File: config.mk
export PLATFORM = asap7
export DESIGN_NAME = status_monitor
export DESIGN_NICKNAME = d
export VERILOG_FILES = /design/src/rtl/status_monitor.sv
export SDC_FILE = /design/constraint.sdc
export NUM_CORES = 1
export LEC_CHECK = 0
export ABC_CLOCK_PERIOD_IN_PS = 510
export BUFFER_PORTS_ARGS = -buffer_cell BUFx2_ASAP7_75t_R
export CAP_MARGIN = 0
export CORE_MARGIN = 1.5
export CORE_UTILIZATION = 59
export CORNER = TC
export DETAILED_ROUTE_END_ITERATION = 6
export GPL_TIMING_DRIVEN = 0
export PLACE_DENSITY = 0.81
export SYNTH_ARGS = -nofsm -noshare
export SYNTH_HDL_FRONTEND = slang
export SYNTH_SLANG_ARGS = --single-unit
File: constraint.sdc
# times in ps, capacitances in fF
create_clock -name clock -period 510 [get_ports clock]
set_input_delay 127.5 -clock clock [delete_from_list [all_inputs] [get_ports clock]]
set_output_delay 127.5 -clock clock [all_outputs]
set_load 5 [all_outputs]
File: src/rtl/status_monitor.sv
// Frame counter with heartbeat, blank-edge watchdog, and per-channel XERR sync/latch/stretch.
// Optional build macro STATUS_MONITOR_WDOG_EN enables the watchdog and status_orange.
module status_monitor #(
  parameter int unsigned COUNT_WIDTH    = 10,
  parameter int unsigned ERR_CH         = 2,
  parameter int unsigned STRETCH_CYCLES = 4096,
  parameter int unsigned WDOG_CYCLES    = 65536
) (
  input  logic                   clock,
  input  logic                   reset,
  input  logic                   led_blank,
  input  logic [ERR_CH-1:0]      led_xerr,
  input  logic                   err_clear,
  output logic [COUNT_WIDTH-1:0] frame_count,
  output logic [ERR_CH-1:0]      err_sticky,
  output logic                   status_yellow,
  output logic                   status_orange,
  output logic                   status_red
);

  localparam int unsigned StretchW = $clog2(STRETCH_CYCLES + 1);
  localparam logic [StretchW-1:0] StretchLoad = StretchW'(STRETCH_CYCLES);

  logic                   blank_prev_q;
  logic                   rise;
  logic [COUNT_WIDTH-1:0] frame_count_q, frame_count_d;
  logic [ERR_CH-1:0]      sync1_q, sync2_q;
  logic [ERR_CH-1:0]      err_s;
  logic [ERR_CH-1:0]      sticky_q, sticky_d;
  logic [StretchW-1:0]    stretch_q [ERR_CH];
  logic [StretchW-1:0]    stretch_d [ERR_CH];
  logic [ERR_CH-1:0]      stretched;

  assign rise  = led_blank & ~blank_prev_q;
  assign err_s = ~sync2_q;

  always_comb begin
    frame_count_d = frame_count_q;
    if (rise) begin
      frame_count_d = frame_count_q + 1'b1;
    end
  end

  // Set wins over clear so an error arriving with err_clear is never lost.
  assign sticky_d = (sticky_q & ~{ERR_CH{err_clear}}) | err_s;

  always_comb begin
    for (int i = 0; i < int'(ERR_CH); i++) begin
      stretch_d[i] = stretch_q[i];
      if (err_s[i]) begin
        stretch_d[i] = StretchLoad;
      end else if (stretch_q[i] != '0) begin
        stretch_d[i] = stretch_q[i] - 1'b1;
      end
      stretched[i] = (stretch_q[i] != '0);
    end
  end

  always_ff @(posedge clock) begin
    if (reset) begin
      blank_prev_q  <= 1'b0;
      frame_count_q <= '0;
      sync1_q       <= '1;
      sync2_q       <= '1;
      sticky_q      <= '0;
      for (int i = 0; i < int'(ERR_CH); i++) begin
        stretch_q[i] <= '0;
      end
    end else begin
      blank_prev_q  <= led_blank;
      frame_count_q <= frame_count_d;
      sync1_q       <= led_xerr;
      sync2_q       <= sync1_q;
      sticky_q      <= sticky_d;
      for (int i = 0; i < int'(ERR_CH); i++) begin
        stretch_q[i] <= stretch_d[i];
      end
    end
  end

  assign frame_count   = frame_count_q;
  assign status_yellow = frame_count_q[COUNT_WIDTH-1];
  assign err_sticky    = sticky_q;
  assign status_red    = |stretched;

`ifdef STATUS_MONITOR_WDOG_EN
  localparam int unsigned WdogW = $clog2(WDOG_CYCLES);
  localparam logic [WdogW-1:0] WdogMax = WdogW'(WDOG_CYCLES - 1);

  logic [WdogW-1:0] wdog_q, wdog_d;
  logic             orange_q, orange_d;

  // A rise both restarts the count and clears the flag, even on the saturation cycle.
  always_comb begin
    wdog_d   = wdog_q;
    orange_d = orange_q;
    if (rise) begin
      wdog_d   = '0;
      orange_d = 1'b0;
    end else if (wdog_q == WdogMax) begin
      orange_d = 1'b1;
    end else begin
      wdog_d = wdog_q + 1'b1;
    end
  end

  always_ff @(posedge clock) begin
    if (reset) begin
      wdog_q   <= '0;
      orange_q <= 1'b0;
    end else begin
      wdog_q   <= wdog_d;
      orange_q <= orange_d;
    end
  end

  assign status_orange = orange_q;
`else
  // No watchdog built; the parameter is still referenced and the result is a constant 0.
  assign status_orange = 1'b0 && (WDOG_CYCLES != 0);
`endif

endmodule

File: asap7_excerpts/config.mk
# Some lines of asap7/config.mk
# The design's config.mk overrides what is set with ?=.
export DONT_USE_CELLS          = *x1p*_ASAP7* *xp*_ASAP7*
export DONT_USE_CELLS          += SDF* ICG*
export PLACE_DENSITY ?= 0.60
export MIN_ROUTING_LAYER       ?= M2
export MIN_CLK_ROUTING_LAYER   ?= M4
export MAX_ROUTING_LAYER       ?= M7
File: asap7_excerpts/tech.lef
# Some lines of asap7/lef/asap7_tech_1x_201209.lef
LAYER M2
  TYPE ROUTING ;
  DIRECTION HORIZONTAL ;
  WIDTH 0.018 ;
  PITCH 0.045 0.036 ;
END M2
LAYER M3
  TYPE ROUTING ;
  DIRECTION VERTICAL ;
  PITCH 0.036 ;
  WIDTH 0.018 ;
END M3
LAYER M4
  TYPE ROUTING ;
  DIRECTION HORIZONTAL ;
  PITCH 0.048 ;
  WIDTH 0.024 ;
END M4
LAYER M5
  TYPE ROUTING ;
  DIRECTION VERTICAL ;
  PITCH 0.048 ;
  WIDTH 0.024 ;
END M5
LAYER M6
  TYPE ROUTING ;
  DIRECTION HORIZONTAL ;
  PITCH 0.064 ;
  WIDTH 0.032 ;
END M6
LAYER M7
  TYPE ROUTING ;
  DIRECTION VERTICAL ;
  PITCH 0.064 ;
  WIDTH 0.032 ;
  TYPE ROUTING ;
  DIRECTION VERTICAL ;
END M7
# Some lines of asap7/lef/asap7sc7p5t_28_R_1x_220121a.lef
SITE asap7sc7p5t
  CLASS CORE ;
  SIZE 0.054 BY 0.270 ;
END asap7sc7p5t
File: asap7_excerpts/setRC.tcl
# Some lines of asap7/setRC.tcl
# kohm/um and fF/um, for estimates until the routed wires are extracted.
set_layer_rc -layer M2 -resistance 4.62311E-02 -capacitance 1.84542E-01
set_layer_rc -layer M3 -resistance 3.63251E-02 -capacitance 1.53955E-01
set_layer_rc -layer M4 -resistance 2.03083E-02 -capacitance 1.89434E-01
set_layer_rc -layer M5 -resistance 1.93005E-02 -capacitance 1.71593E-01
set_layer_rc -layer M6 -resistance 1.18619E-02 -capacitance 1.76146E-01
set_layer_rc -layer M7 -resistance 1.25311E-02 -capacitance 1.47030E-01
set_wire_rc -signal -resistance 3.23151E-02 -capacitance 1.73323E-01
set_wire_rc -clock -resistance 5.13971E-02 -capacitance 1.44549E-01
File: asap7_excerpts/cells.lib
/* Parts of the Liberty data used for synthesis and timing (excerpt, values as in the source).
   Cells: for some kinds of gate, the type with the most instances after synthesis of the first run.
   It also covers part of the worst setup path after layout of the first run. Some of that path's
   arcs have their delay table, in full. All files have the units and conditions of the first.
   Everything else is left out. */
/* asap7/lib/NLDM/asap7sc7p5t_OA_RVT_TT_nldm_211120.lib.gz */
library (asap7sc7p5t_OA_RVT_TT_nldm_211120) {
  delay_model : table_lookup;
  capacitive_load_unit (1,ff);
  leakage_power_unit : "1pW";
  time_unit : "1ps";
  voltage_unit : "1V";
  input_threshold_pct_fall : 50;
  input_threshold_pct_rise : 50;
  nom_temperature : 25;
  nom_voltage : 0.7;
  output_threshold_pct_fall : 50;
  output_threshold_pct_rise : 50;
  slew_lower_threshold_pct_fall : 10;
  slew_lower_threshold_pct_rise : 10;
  slew_upper_threshold_pct_fall : 90;
  slew_upper_threshold_pct_rise : 90;
  operating_conditions (PVT_0P7V_25C) {
    process : 1;
    temperature : 25;
    voltage : 0.7;
  }
  cell (OA21x2_ASAP7_75t_R) {
    area : 0.10206;
    leakage_power () {
      value : 177.822;
    }
    pin (Y) {
      direction : output;
      function : "(A1 * B) + (A2 * B)";
      max_capacitance : 92.16;
    }
    pin (A1) {
      direction : input;
      capacitance : 0.554684;
    }
    pin (A2) {
      direction : input;
      capacitance : 0.584891;
    }
    pin (B) {
      direction : input;
      capacitance : 0.572654;
    }
  }
}
/* asap7/lib/NLDM/asap7sc7p5t_SEQ_RVT_TT_nldm_220123.lib */
library (asap7sc7p5t_SEQ_RVT_TT_nldm_220123) {
  cell (DFFHQNx1_ASAP7_75t_R) {
    area : 0.2916;
    leakage_power () {
      value : 229.737;
    }
    pin (QN) {
      direction : output;
      function : "IQN";
      max_capacitance : 46.08;
    }
    pin (CLK) {
      direction : input;
      capacitance : 0.474736;
    }
    pin (D) {
      direction : input;
      capacitance : 0.558822;
    }
    ff (IQN,IQNN) {
      clocked_on : "CLK";
      next_state : "!D";
    }
  }
}
/* asap7/lib/NLDM/asap7sc7p5t_SIMPLE_RVT_TT_nldm_211120.lib.gz */
library (asap7sc7p5t_SIMPLE_RVT_TT_nldm_211120) {
  lu_table_template (delay_template_7x7_x1) {
    variable_1 : input_net_transition;
    variable_2 : total_output_net_capacitance;
  }
  cell (AND3x1_ASAP7_75t_R) {
    area : 0.08748;
    leakage_power () {
      value : 100.76;
    }
    pin (Y) {
      direction : output;
      function : "(A * B * C)";
      max_capacitance : 46.08;
    }
    pin (A) {
      direction : input;
      capacitance : 0.589755;
    }
    pin (B) {
      direction : input;
      capacitance : 0.553015;
    }
    pin (C) {
      direction : input;
      capacitance : 0.55229;
    }
  }
  cell (AND5x2_ASAP7_75t_R) {
    area : 0.2916;
    pin (Y) {
      direction : output;
      function : "(A * B * C * D * E)";
      max_capacitance : 368.64;
      timing () {
        related_pin : "B";
        timing_sense : positive_unate;
        timing_type : combinational;
        cell_rise (delay_template_7x7_x1) {
          index_1 ("5, 10, 20, 40, 80, 160, 320");
          index_2 ("5.76, 11.52, 23.04, 46.08, 92.16, 184.32, 368.64");
          values ( \
            "44.8487, 57.9728, 81.7284, 127.631, 218.851, 401.14, 765.526", \
            "46.1304, 59.2539, 83.0092, 128.897, 220.129, 402.424, 766.809", \
            "48.5044, 61.6299, 85.394, 131.3, 222.523, 404.814, 769.2", \
            "53.0613, 66.2422, 90.0157, 135.926, 227.146, 409.444, 773.83", \
            "60.2541, 73.6135, 97.5918, 143.559, 234.815, 417.106, 781.489", \
            "69.7477, 83.212, 107.439, 153.951, 245.166, 427.416, 791.798", \
            "81.9008, 95.5901, 119.636, 165.988, 257.874, 440.492, 804.904" \
          );
        }
      }
    }
    pin (A) {
      direction : input;
      capacitance : 0.997415;
    }
    pin (B) {
      direction : input;
      capacitance : 0.948971;
    }
    pin (C) {
      direction : input;
      capacitance : 0.977818;
    }
    pin (D) {
      direction : input;
      capacitance : 0.947618;
    }
    pin (E) {
      direction : input;
      capacitance : 0.934934;
    }
  }
  cell (NAND3x1_ASAP7_75t_R) {
    area : 0.16038;
    pin (Y) {
      direction : output;
      function : "(!A) + (!B) + (!C)";
      max_capacitance : 46.08;
      timing () {
        related_pin : "A";
        timing_sense : negative_unate;
        timing_type : combinational;
        cell_fall (delay_template_7x7_x1) {
          index_1 ("5, 10, 20, 40, 80, 160, 320");
          index_2 ("0.72, 1.44, 2.88, 5.76, 11.52, 23.04, 46.08");
          values ( \
            "7.00636, 9.10444, 13.1814, 21.2321, 37.3035, 69.4216, 133.634", \
            "8.51117, 10.5822, 14.6369, 22.7354, 38.8542, 70.974, 135.207", \
            "10.548, 13.2876, 17.7969, 25.8329, 41.9126, 73.9065, 138.127", \
            "13.0771, 16.8545, 22.8364, 32.2364, 48.2353, 80.3468, 144.316", \
            "15.7842, 20.8201, 29.0211, 41.6064, 60.9784, 93.1158, 156.771", \
            "18.0576, 25.0637, 36.195, 53.3133, 79.241, 117.729, 181.637", \
            "19.0048, 28.351, 43.2832, 66.4655, 101.282, 153.941, 232.671" \
          );
        }
      }
    }
    pin (A) {
      direction : input;
      capacitance : 1.29358;
    }
    pin (B) {
      direction : input;
      capacitance : 1.26033;
    }
    pin (C) {
      direction : input;
      capacitance : 1.208;
    }
  }
  cell (OR2x2_ASAP7_75t_R) {
    area : 0.08748;
    pin (Y) {
      direction : output;
      function : "(A) + (B)";
      max_capacitance : 92.16;
      timing () {
        related_pin : "A";
        timing_sense : positive_unate;
        timing_type : combinational;
        cell_fall (delay_template_7x7_x1) {
          index_1 ("5, 10, 20, 40, 80, 160, 320");
          index_2 ("1.44, 2.88, 5.76, 11.52, 23.04, 46.08, 92.16");
          values ( \
            "23.2918, 26.7255, 32.4017, 42.4112, 61.4513, 99.0137, 173.956", \
            "24.6665, 28.09, 33.7801, 43.8243, 62.8844, 100.444, 175.38", \
            "27.2694, 30.695, 36.3814, 46.4346, 65.4767, 103.042, 177.969", \
            "31.9169, 35.3714, 41.1203, 51.1075, 70.1353, 107.706, 182.579", \
            "38.7276, 42.3863, 48.3044, 58.5858, 77.6791, 115.239, 190.132", \
            "48.0485, 51.9842, 58.2556, 68.774, 88.0652, 125.72, 200.74", \
            "60.8858, 65.2665, 72.0401, 82.9915, 102.564, 140.017, 214.952" \
          );
        }
      }
    }
    pin (A) {
      direction : input;
      capacitance : 0.506717;
    }
    pin (B) {
      direction : input;
      capacitance : 0.520764;
    }
  }
}
# --- Word level (Yosys, flattened, before mapping) ---
# Memories as Yosys holds them, arrays and structs flattened.
# Index checks and enable logic that the tools add are counted.
totals:
  regBits: 17
  ramBits: 26
  in_bits: 6
  output_inout_bits: 15
  word_cells: 29
  mem_count: 1
classes:
  n_addsub: 3
  mux: 9
  bitwise: 8
  n_reduce_logical: 3
mem_list:
  columns: ["memory", "depth", "word_bits", "rd", "rd_ports_with_merged_regs", "write_ports", "line_no", "source"]
  rows:
  - ["stretch_q", 2, 13, 2, 0, 2, "30", "logic [StretchW-1:0] stretch_q [ERR_CH];"]
op_table:
  columns: ["operator", "count"]
  rows:
  - ["$mux W13", 6]
  - ["$reduce_bool A13 Y1", 2]
  - ["$sub A13 B1 Y13 const B", 2]
  - ["$add A10 B1 Y10 const B", 1]
  - ["$not A2 Y2", 2]
  - ["$mux W1", 3]
  - ["$and A2 B2 Y2", 1]
  - ["$or A1 B1 Y1", 2]
  - ["$or A2 B2 Y2", 1]
  - ["$reduce_or A2 Y1", 1]
  - ["$and A1 B1 Y1", 1]
  - ["$not A1 Y1", 1]

# --- Longest topological paths before layout ---
# Gate-level depths: netlist of the first run.
# An unclocked memory read counts as a cell.
logic_depth:
  depth_word: 5
  depth_mapped: 6
  depth_no_buf: 4

# --- Worst setup path before layout of the first run ---
# OpenSTA, ideal clock, no wires.
synth_path:
  path_type: "flip-flop to output port"
  from: "memory stretch_q[0][0] (netlist bit)"
  to: "output status_red"
  arrival_ps: 208.8
  required_time_ps: 382.5
  path_slack_ps: 173.7
  path_stages_with_launch: 5
  path_buffers: 1
  path_cell_list: "DFFHQNx1 -> AND5x2 -> NAND3x1 -> BUFx6f -> OR2x2"
synth_lines:
  columns: ["element", "line_no", "source"]
  rows:
  - ["from (decl)", "30", null]
  - ["to (decl)", "18", "output logic status_red"]

# --- Cells and area after synthesis of the first run, for the excerpt's cell types ---
synth_cell_usage:
  columns: ["cell", "count", "area_um2"]
  rows:
  - ["DFFHQNx1", 43, 12.539]
  - ["AND3x1", 22, 1.925]
  - ["OA21x2", 21, 2.143]
  - ["OR2x2", 5, 0.437]
  - ["AND5x2", 3, 0.875]
  - ["NAND3x1", 2, 0.321]
  - ["types not in the excerpt (22)", 108, 10.337]
  - ["all cells", 204, 28.577]

# --- Cell delays on the worst setup path of the routed design of the first run ---
# Extracted parasitics: loads include the wires, and delays are computed at the effective capacitance, not at the whole load.
layout_path_start:
  path_type: "flip-flop to output port"
  launch_clk_at_ps: 53.3
layout_arcs:
  columns: ["cell", "pins", "edge_in_out", "wire_delay_in_ps", "in_slew_ps", "fanout", "load_cap_fF", "cell_delay_ps", "out_arrival_ps"]
  rows:
  - ["DFFHQNx1", "CLK->QN", "rise->rise", 0.0, 38.0, 5, 4.42, 76.4, 129.7]
  - ["AND5x2", "B->Y", "rise->rise", 0.6, 51.8, 10, 9.48, 62.6, 192.9]
  - ["NAND3x1", "A->Y", "rise->fall", 2.3, 55.4, 5, 3.86, 28.6, 223.9]
  - ["BUFx6f", "A->Y", "fall->fall", 0.4, 38.8, 10, 8.90, 31.0, 255.3]
  - ["OR2x2", "A->Y", "fall->fall", 0.9, 16.7, 1, 0.63, 24.5, 280.7]
  - ["BUFx2", "A->Y", "fall->fall", 0.1, 9.5, 1, 5.13, 26.8, 307.6]
layout_path_end:
  arrival_ps: 308.2
  required_time_ps: 382.5
  path_slack_ps: 74.3

==> results.json, run 1 <==
{
  "power.density_nw_per_um2": 15200,
  "drive_gt1_share_pct": 40.7,
  "cpPeakStageDelay_ps": 76,
  "crit_fanout": 10,
  "final.min_clock_period_ps": 436,
  "path_class": "flip-flop to primary output",
  "ant_nets": 0,
  "critical_path.top_delay_family": "simple AND/OR/NAND/NOR gates",
  "fillers": 238,
  "worst-path-buf-inv": 2,
  "vdd_drop_max_uv": 3860,
  "syn_to_final_growth_pct": 13.4,
  "yosysUniqueCellTypes": 28,
  "synth_ff_type": "DFFHQNx1",
  "avgSynthCellArea_um2": 0.140,
  "portBuffers": 19,
  "htreeDepth": 2,
  "async_flop_share_pct": 0,
  "vias": 1836,
  "slew_headroom_pct": 81.4,
  "first_pass_iters": 2,
  "drtIter0Drc": 11,
  "root_buffer": "BUFx2",
  "period_share_pct": 85.4,
  "crit_path_start_kind": "flip-flop",
  "cts_num_sinks": 43,
  "required_ps": 383,
  "fin_tns_setup_ps": 0,
  "dp_hpwl_um": 326,
  "insertion_delay_ps": 54,
  "ioPinCount": 21,
  "stdcell_area_um2": 32.4,
  "final_common_cell": "DFFHQNx1",
  "fin_skew_ps": 5.05,
  "hold_viol_final": 0,
  "netlist_area_um2": 28.6,
  "cts_buffers": 5,
  "die_area_um2": 99.2,
  "setup_viol": 0,
  "grt_first_pass_wirelength_um": 731,
  "outcome": "finished clean",
  "fp.coreArea_um2": 46.7,
  "cts_tree": "built",
  "grt_usage_pct": 5.56,
  "tightest_slew_ps": 59.6,
  "final_cell_mix": "DFFHQNx1, BUFx2, AND3x1",
  "yosys_warnings": 1,
  "end_kind": "primary output",
  "wl_per_cell_um": 1.54,
  "rsz0062_at_grt": "false",
  "layout.nets": 236,
  "leakage_nw": 28.5,
  "fp.dieH_um": 9.96,
  "initial_core_util_pct": 61.3,
  "cts_setup_buffers": 0,
  "seq_area_um2": 12.5,
  "cap_violations": 0,
  "synth-seq-cells": 43,
  "clkTransAtPathRegs_ps": 38,
  "post_dp_cell_area_um2": 31.4,
  "ctsResizeCount": 0,
  "critPathArrivalTime_ps": 308,
  "drv_slew": 0,
  "timing.fmax_mhz": 2300,
  "rows": 25,
  "gp_congestion": 0.521,
  "cts-hold-fix-buffers": 0,
  "syn-num-nets": 210,
  "synthCells": 204,
  "die-width_um": 9.96,
  "grt_max_degree": 14,
  "grt.overflow.total": 0,
  "clock_tree.buffer_depth": 2,
  "slowest_stage": "DFFHQNx1",
  "viasPerCell": 6.53,
  "cp_cell_sequence": "AND5x2, NAND3x1, BUFx6f, OR2x2, BUFx2",
  "multiInputGateArea_um2": 14.4,
  "seq_area_frac_synth_pct": 43.9,
  "drc_errors": 0,
  "n_antenna_cell": 0,
  "hold_class": "flip-flop to flip-flop",
  "grt_pass1_vias": 1736,
  "wirelength_um": 433
}
[path summary, 6_finish.rpt]
path	from	endpoint	slack (ps)	cells past startpoint
hold / removal	sync1_q[1]$_SDFF_PP1_	sync2_q[1]$_SDFF_PP1_	45	1
hold reg to reg	sync1_q[1]$_SDFF_PP1_	sync2_q[1]$_SDFF_PP1_	45	1
setup reg to reg	stretch_q[0][1]$_SDFFE_PP0P_	stretch_q[0][11]$_SDFFE_PP0P_	254	4
setup / recovery	stretch_q[0][1]$_SDFFE_PP0P_	status_red	74	5
[cell type report]
type | count | area share, %
Buffer | 10 | 2.75
Clock buffer | 8 | 3.02
Inverter | 15 | 2.03
Multi-Input combinational cell | 135 | 44.6
Sequential cell | 43 | 38.7
Tap cell | 50 | 4.50
Tie cell | 1 | 0.135
Timing Repair Buffer | 19 | 4.28
[cell families after synthesis]
group / count (synthesis) / synth area share (%)
compound gates: 52 / 19.7
buf+inv: 25 / 5.41
xor+xnor: 5 / 2.91
simple gates: 78 / 27.9
flops: 43 / 43.9
other cells: 1 / 0.153
[Yosys cell counts (2+ instances only)]
library cell  count  share of area [%]
AND4x1            4                1.4
XNOR2x2           3                1.7
OR3x1             2               0.61
AND3x1           22                6.7
AND5x2            3                3.1
AO21x1            4                1.2
NAND3x1           2                1.1
NAND2x1           6                1.8
OR4x1             2               0.71
AND2x2           20                6.1
AOI21x1          20                8.2
XNOR2x1           2                1.2
BUFx6f            2                1.0
INVx1            15                2.3
OA21x2           21                7.5
DFFHQNx1         43                 44
BUFx2             7                1.8
AND5x1            2               0.82
OAI21x1           4                1.6
OA211x2           3                1.2
OR2x2             5                1.5
NOR2x1            6                1.8
[flip-flops by register name, summed over array words and instances (netlist names)]
register and flops:
sync1_q 2, frame_count 10, err_sticky 2, stretch_q 26, sync2_q 2, blank_prev_q 1
[power by group]
group          switching [mW]  leakage (nW)  total, mW  internal (mW)
logic                   0.118          17.6      0.247          0.129
clock network          0.0319          1.26     0.0664         0.0346
registers              0.0320          9.59      0.179          0.147
[through the flow]
step	hold WS (ps)	setup slack [ps]	cells	power, mW	util, %
CTS	45.0	74.4	281	0.493	69.4
floorplan	45.7	174	204	0.407	-
finish	45.0	74.3	281	0.493	69.4
global route	46.1	61.7	281	0.508	69.4
detailed placement	46.6	141	273	0.429	67.3
global placement	45.9	143	273	0.423	67.3
[per-layer routing]
layer / GRT usage [%] / wire length (um) / vias up
M1: - / - / 748
M2: 10.9 / 164 / 983
M3: 11.9 / 234 / 80
M4: 2.10 / 23 / 25
M5: 1.83 / 12 / 0
M6: 0 / 0 / 0
M7: 0 / 0 / -
(Power assumes the default switching activity.)
==> inputs of run 2 (changes only) <==
--- a/config.mk
+++ b/config.mk
@@ -8,6 +8,7 @@
 export ABC_CLOCK_PERIOD_IN_PS = 510
 export BUFFER_PORTS_ARGS = -buffer_cell BUFx2_ASAP7_75t_R
 export CAP_MARGIN = 0
+export CORE_ASPECT_RATIO = 1.5
 export CORE_MARGIN = 1.5
 export CORE_UTILIZATION = 59
 export CORNER = TC
==> results.json, run 2 (synthesized netlist as in run 1, its figures left out) <==
{
  "r2r-end": "stretch_q[0][11]$_SDFFE_PP0P_",
  "drive_gt1_share_pct": 40.7,
  "tightest_slew_ps": 59.7,
  "rsz0062_at_grt": "false",
  "ioPinCount": 21,
  "leakage_nw": 27.8,
  "hold_viol_final": 0,
  "grt_usage_pct": 5.51,
  "die-width_um": 8.68,
  "wl_m2_um": 149,
  "vdd_drop_max_uv": 8780,
  "root_buffer": "BUFx2",
  "whs_path_depth": 1,
  "final_cell_mix": "DFFHQNx1, BUFx2, AND3x1",
  "clkTransAtPathRegs_ps": 39,
  "placed_cells": 285,
  "crit_path_start_kind": "flip-flop",
  "gp_congestion": 0.498,
  "fp.coreArea_um2": 47.5,
  "critPathArrivalTime_ps": 307,
  "crit_fanout": 10,
  "layout.nets": 236,
  "first_pass_iters": 4,
  "portBuffers": 19,
  "top_register": "stretch_q",
  "grt_first_pass_wirelength_um": 750,
  "holdPathEnd": "sync2_q[0]$_SDFF_PP1_",
  "wl_per_cell_um": 1.48,
  "r2r_slack_ps": 256,
  "drc_errors": 0,
  "cts_tree": "built",
  "cts_buffers": 5,
  "cap_violations": 0,
  "grt_max_degree": 14,
  "final_cells": 293,
  "largest_reg_flops": 26,
  "insertion_delay_ps": 55,
  "wirelength_um": 433,
  "timing.fmax_mhz": 2300,
  "rr_worst_depth": 4,
  "fin_tns_setup_ps": 0,
  "grt_pass1_vias": 1813,
  "viasPerCell": 6.02,
  "final.min_clock_period_ps": 434,
  "wl_m3_um": 240,
  "r2r_start": "stretch_q[0][0]$_SDFFE_PP0P_",
  "path_class": "flip-flop to primary output",
  "final_common_cell": "DFFHQNx1",
  "required_ps": 383,
  "min_from": "sync1_q[0]$_SDFF_PP1_",
  "htreeDepth": 2,
  "n_antenna_cell": 0,
  "cts_num_sinks": 43,
  "hold_class": "flip-flop to flip-flop",
  "wl_m4_um": 28,
  "drtIter0Drc": 31,
  "outcome": "finished clean",
  "period_share_pct": 85.2,
  "dp_hpwl_um": 336,
  "rows": 31,
  "postLayoutCoreUtil_pct": 68.2,
  "clock_tree.buffer_depth": 2,
  "slew_headroom_pct": 81.3,
  "ant_nets": 0,
  "drv_slew": 0,
  "vias": 1765,
  "die_area_um2": 100,
  "fp.dieH_um": 11.5,
  "cts-hold-fix-buffers": 0,
  "initial_core_util_pct": 60.2,
  "end_kind": "primary output",
  "power.density_nw_per_um2": 14500,
  "ctsResizeCount": 0,
  "fin_skew_ps": 5.40,
  "setup_viol": 0,
  "syn_to_final_growth_pct": 13.2,
  "cts_setup_buffers": 0,
  "grt.overflow.total": 0
}
## run 2: cell types whose count changed in the layout (fill, tap and decap cells not counted), sizes merged
cell,before,now
INV,15,17
BUF,37,35
## run 2: layout make-up
cell class | instances | area (um2)
multi-input combinational | 135 | 14.4
tap | 62 | 1.81
fill | 241 | 15.1
clock buffer | 6 | 0.437
tie | 1 | 0.0437
clock inverter | 2 | 0.146
inverter | 15 | 0.656
sequential | 43 | 12.5
timing repair buffer | 19 | 1.39
buffer | 10 | 0.889
## run 2: worst max-delay path by stage
| stage | startpoint | end | slack, ps | cells past startpoint |
|---|---|---|---|---|
| floorplan | stretch_q[0][0]$_SDFFE_PP0P_ | status_red | 174 | 4 |
| global placement | stretch_q[0][0]$_SDFFE_PP0P_ | status_red | 142 | 5 |
| detailed placement | stretch_q[0][0]$_SDFFE_PP0P_ | status_red | 140 | 5 |
| CTS | stretch_q[0][0]$_SDFFE_PP0P_ | status_red | 73 | 5 |
| global route | stretch_q[0][0]$_SDFFE_PP0P_ | status_red | 60 | 5 |
| finish | stretch_q[0][0]$_SDFFE_PP0P_ | status_red | 76 | 5 |
## run 2: through the flow
stage	area (um2)	power [mW]	worst slack, ps	hold WS [ps]
after floorplan	28.6	0.407	174	45.7
after global placement	31.8	0.423	142	46.0
after detailed placement	31.8	0.430	140	46.4
after CTS	32.4	0.472	72.7	46.3
after global routing	32.4	0.488	59.8	48.6
final	32.4	0.471	75.5	45.5
## run 2: routing by layer
layer	track usage [%]	share of wire (%)	vias to the layer above
M3	12.4	55	67
M1	-	-	747
M4	2.21	6.5	22
M6	0	0	0
M2	10.0	34	929
M7	0	0	-
M5	1.92	3.5	0
## run 2: power by group
| group | internal (mW) | total (mW) | switching [mW] |
|---|---|---|---|
| sequential | 0.147 | 0.178 | 0.0314 |
| clock | 0.0136 | 0.0454 | 0.0318 |
| combinational | 0.129 | 0.247 | 0.117 |
| total | 0.290 | 0.471 | 0.181 |
## run 2: critical path: stages, from the launching register on
cell and delay (ps):
DFFHQNx1 78, AND5x2 61, NAND3x1 29, BUFx6f 31, OR2x2 24, BUFx2 27
==> inputs of run 3 (changes only) <==
--- a/config.mk
+++ b/config.mk
@@ -7,14 +7,15 @@
 export LEC_CHECK = 0
 export ABC_CLOCK_PERIOD_IN_PS = 510
 export BUFFER_PORTS_ARGS = -buffer_cell BUFx2_ASAP7_75t_R
-export CAP_MARGIN = 0
+export CAP_MARGIN = 20
 export CORE_ASPECT_RATIO = 1.5
 export CORE_MARGIN = 1.5
 export CORE_UTILIZATION = 59
 export CORNER = TC
 export DETAILED_ROUTE_END_ITERATION = 6
 export GPL_TIMING_DRIVEN = 0
-export PLACE_DENSITY = 0.81
+export PLACE_DENSITY = 0.88
+export RECOVER_POWER = 50
 export SYNTH_ARGS = -nofsm -noshare
 export SYNTH_HDL_FRONTEND = slang
 export SYNTH_SLANG_ARGS = --single-unit
==> results.json, run 3 (synthesized netlist as in run 1, its figures left out) <==
{
  "timing.fmax_mhz": 2150,
  "syn_to_final_growth_pct": 14.0,
  "required_ps": 383,
  "vdd_drop_max_uv": 6500,
  "cts-hold-fix-buffers": 0,
  "ant_nets": 0,
  "viasPerCell": 6.21,
  "top_register": "stretch_q",
  "die_area_um2": 100,
  "cp_cell_sequence": "AND5x1, NAND3x1, BUFx6f, OR2x2, BUFx2",
  "final_cell_mix": "DFFHQNx1, BUFx2, AND3x1",
  "cts_num_sinks": 43,
  "setup_viol": 0,
  "drc_errors": 0,
  "setup_slack_ps": 45.5,
  "wirelength_um": 418,
  "dp_hpwl_um": 315,
  "cts_buffers": 5,
  "path_class": "flip-flop to primary output",
  "postLayoutCoreUtil_pct": 68.7,
  "grt.overflow.total": 0,
  "cts_setup_buffers": 0,
  "power.density_nw_per_um2": 15100,
  "clock_tree.buffer_depth": 2,
  "root_buffer": "BUFx2",
  "end_kind": "primary output",
  "final.min_clock_period_ps": 464,
  "final_cells": 293,
  "drive_gt1_share_pct": 40.3,
  "worst-path-buf-inv": 2,
  "hold_class": "flip-flop to flip-flop",
  "multiInputGateArea_um2": 14.3,
  "htreeDepth": 2,
  "grt_max_degree": 14,
  "crit_fanout": 10,
  "tightest_slew_ps": 95.5,
  "wl_per_cell_um": 1.43,
  "crit_path_start_kind": "flip-flop",
  "first_pass_iters": 2,
  "n_antenna_cell": 0,
  "cap_violations": 0,
  "critPathArrivalTime_ps": 337,
  "ctsResizeCount": 0,
  "rsz0062_at_grt": "false",
  "rows": 31,
  "fp.dieH_um": 11.5,
  "portBuffers": 19,
  "grt_pass1_vias": 1730,
  "slowest_stage": "AND5x1",
  "outcome": "finished clean",
  "ioPinCount": 21,
  "clkTransAtPathRegs_ps": 40,
  "post_dp_cell_area_um2": 31.8,
  "initial_core_util_pct": 60.2,
  "fin_skew_ps": 5.67,
  "leakage_nw": 28.4,
  "hold_viol_final": 0,
  "placed_cells": 285,
  "final_common_cell": "DFFHQNx1",
  "critical_path.top_delay_family": "simple AND/OR/NAND/NOR gates",
  "slew_headroom_pct": 70.1,
  "layout.nets": 236,
  "die-width_um": 8.68,
  "fp.coreArea_um2": 47.5,
  "vias": 1819,
  "largest_reg_flops": 26,
  "seq_area_um2": 12.5,
  "drtIter0Drc": 18,
  "cpPeakStageDelay_ps": 81,
  "insertion_delay_ps": 55,
  "gp_congestion": 0.543,
  "fin_tns_setup_ps": 0,
  "grt_first_pass_wirelength_um": 712,
  "finalPower_uw": 492,
  "stdcell_area_um2": 32.6,
  "whs_ps": 44.0,
  "fillers": 246,
  "cts_tree": "built",
  "period_share_pct": 91.1,
  "drv_slew": 0,
  "grt_usage_pct": 5.23,
  "place_ws_ps": 140
}
[run 3: cell count changes in the layout (fill, tap and decap cells not counted), sizes merged]
cell / change
INV: -2
BUF: +2
[run 3: worst paths after layout]
| kind | start | end | slack, ps | cells past startpoint |
|---|---|---|---|---|
| worst min-delay path | sync1_q[1]$_SDFF_PP1_ | sync2_q[1]$_SDFF_PP1_ | 44 | 1 |
| worst max register to register | stretch_q[0][0]$_SDFFE_PP0P_ | stretch_q[0][11]$_SDFFE_PP0P_ | 231 | 4 |
| worst min register to register | sync1_q[1]$_SDFF_PP1_ | sync2_q[1]$_SDFF_PP1_ | 44 | 1 |
| worst max-delay path | stretch_q[0][0]$_SDFFE_PP0P_ | status_red | 46 | 5 |
[run 3: where the power goes]
group | switching [mW] | internal (mW)
Sequential | 0.0310 | 0.147
Combinational | 0.117 | 0.125
Clock | 0.0325 | 0.0395
Total | 0.180 | 0.311
[run 3: final cells by class]
class	count	share of cell area, %
Multi-Input combinational cell	135	43.8
Sequential cell	43	38.5
Tap cell	62	5.55
Timing Repair Buffer	19	4.25
Clock buffer	8	3.31
Buffer	10	2.46
Inverter	15	2.01
Tie cell	1	0.134
[run 3: metal layers]
metal / vias to the layer above / global-route usage, % / routed length [um]
M2: 982 / 9.59 / 148
M7: - / 0 / 0
M5: 0 / 1.96 / 14
M4: 19 / 1.69 / 22
M3: 71 / 11.9 / 232
M6: 0 / 0 / 0
M1: 747 / - / -
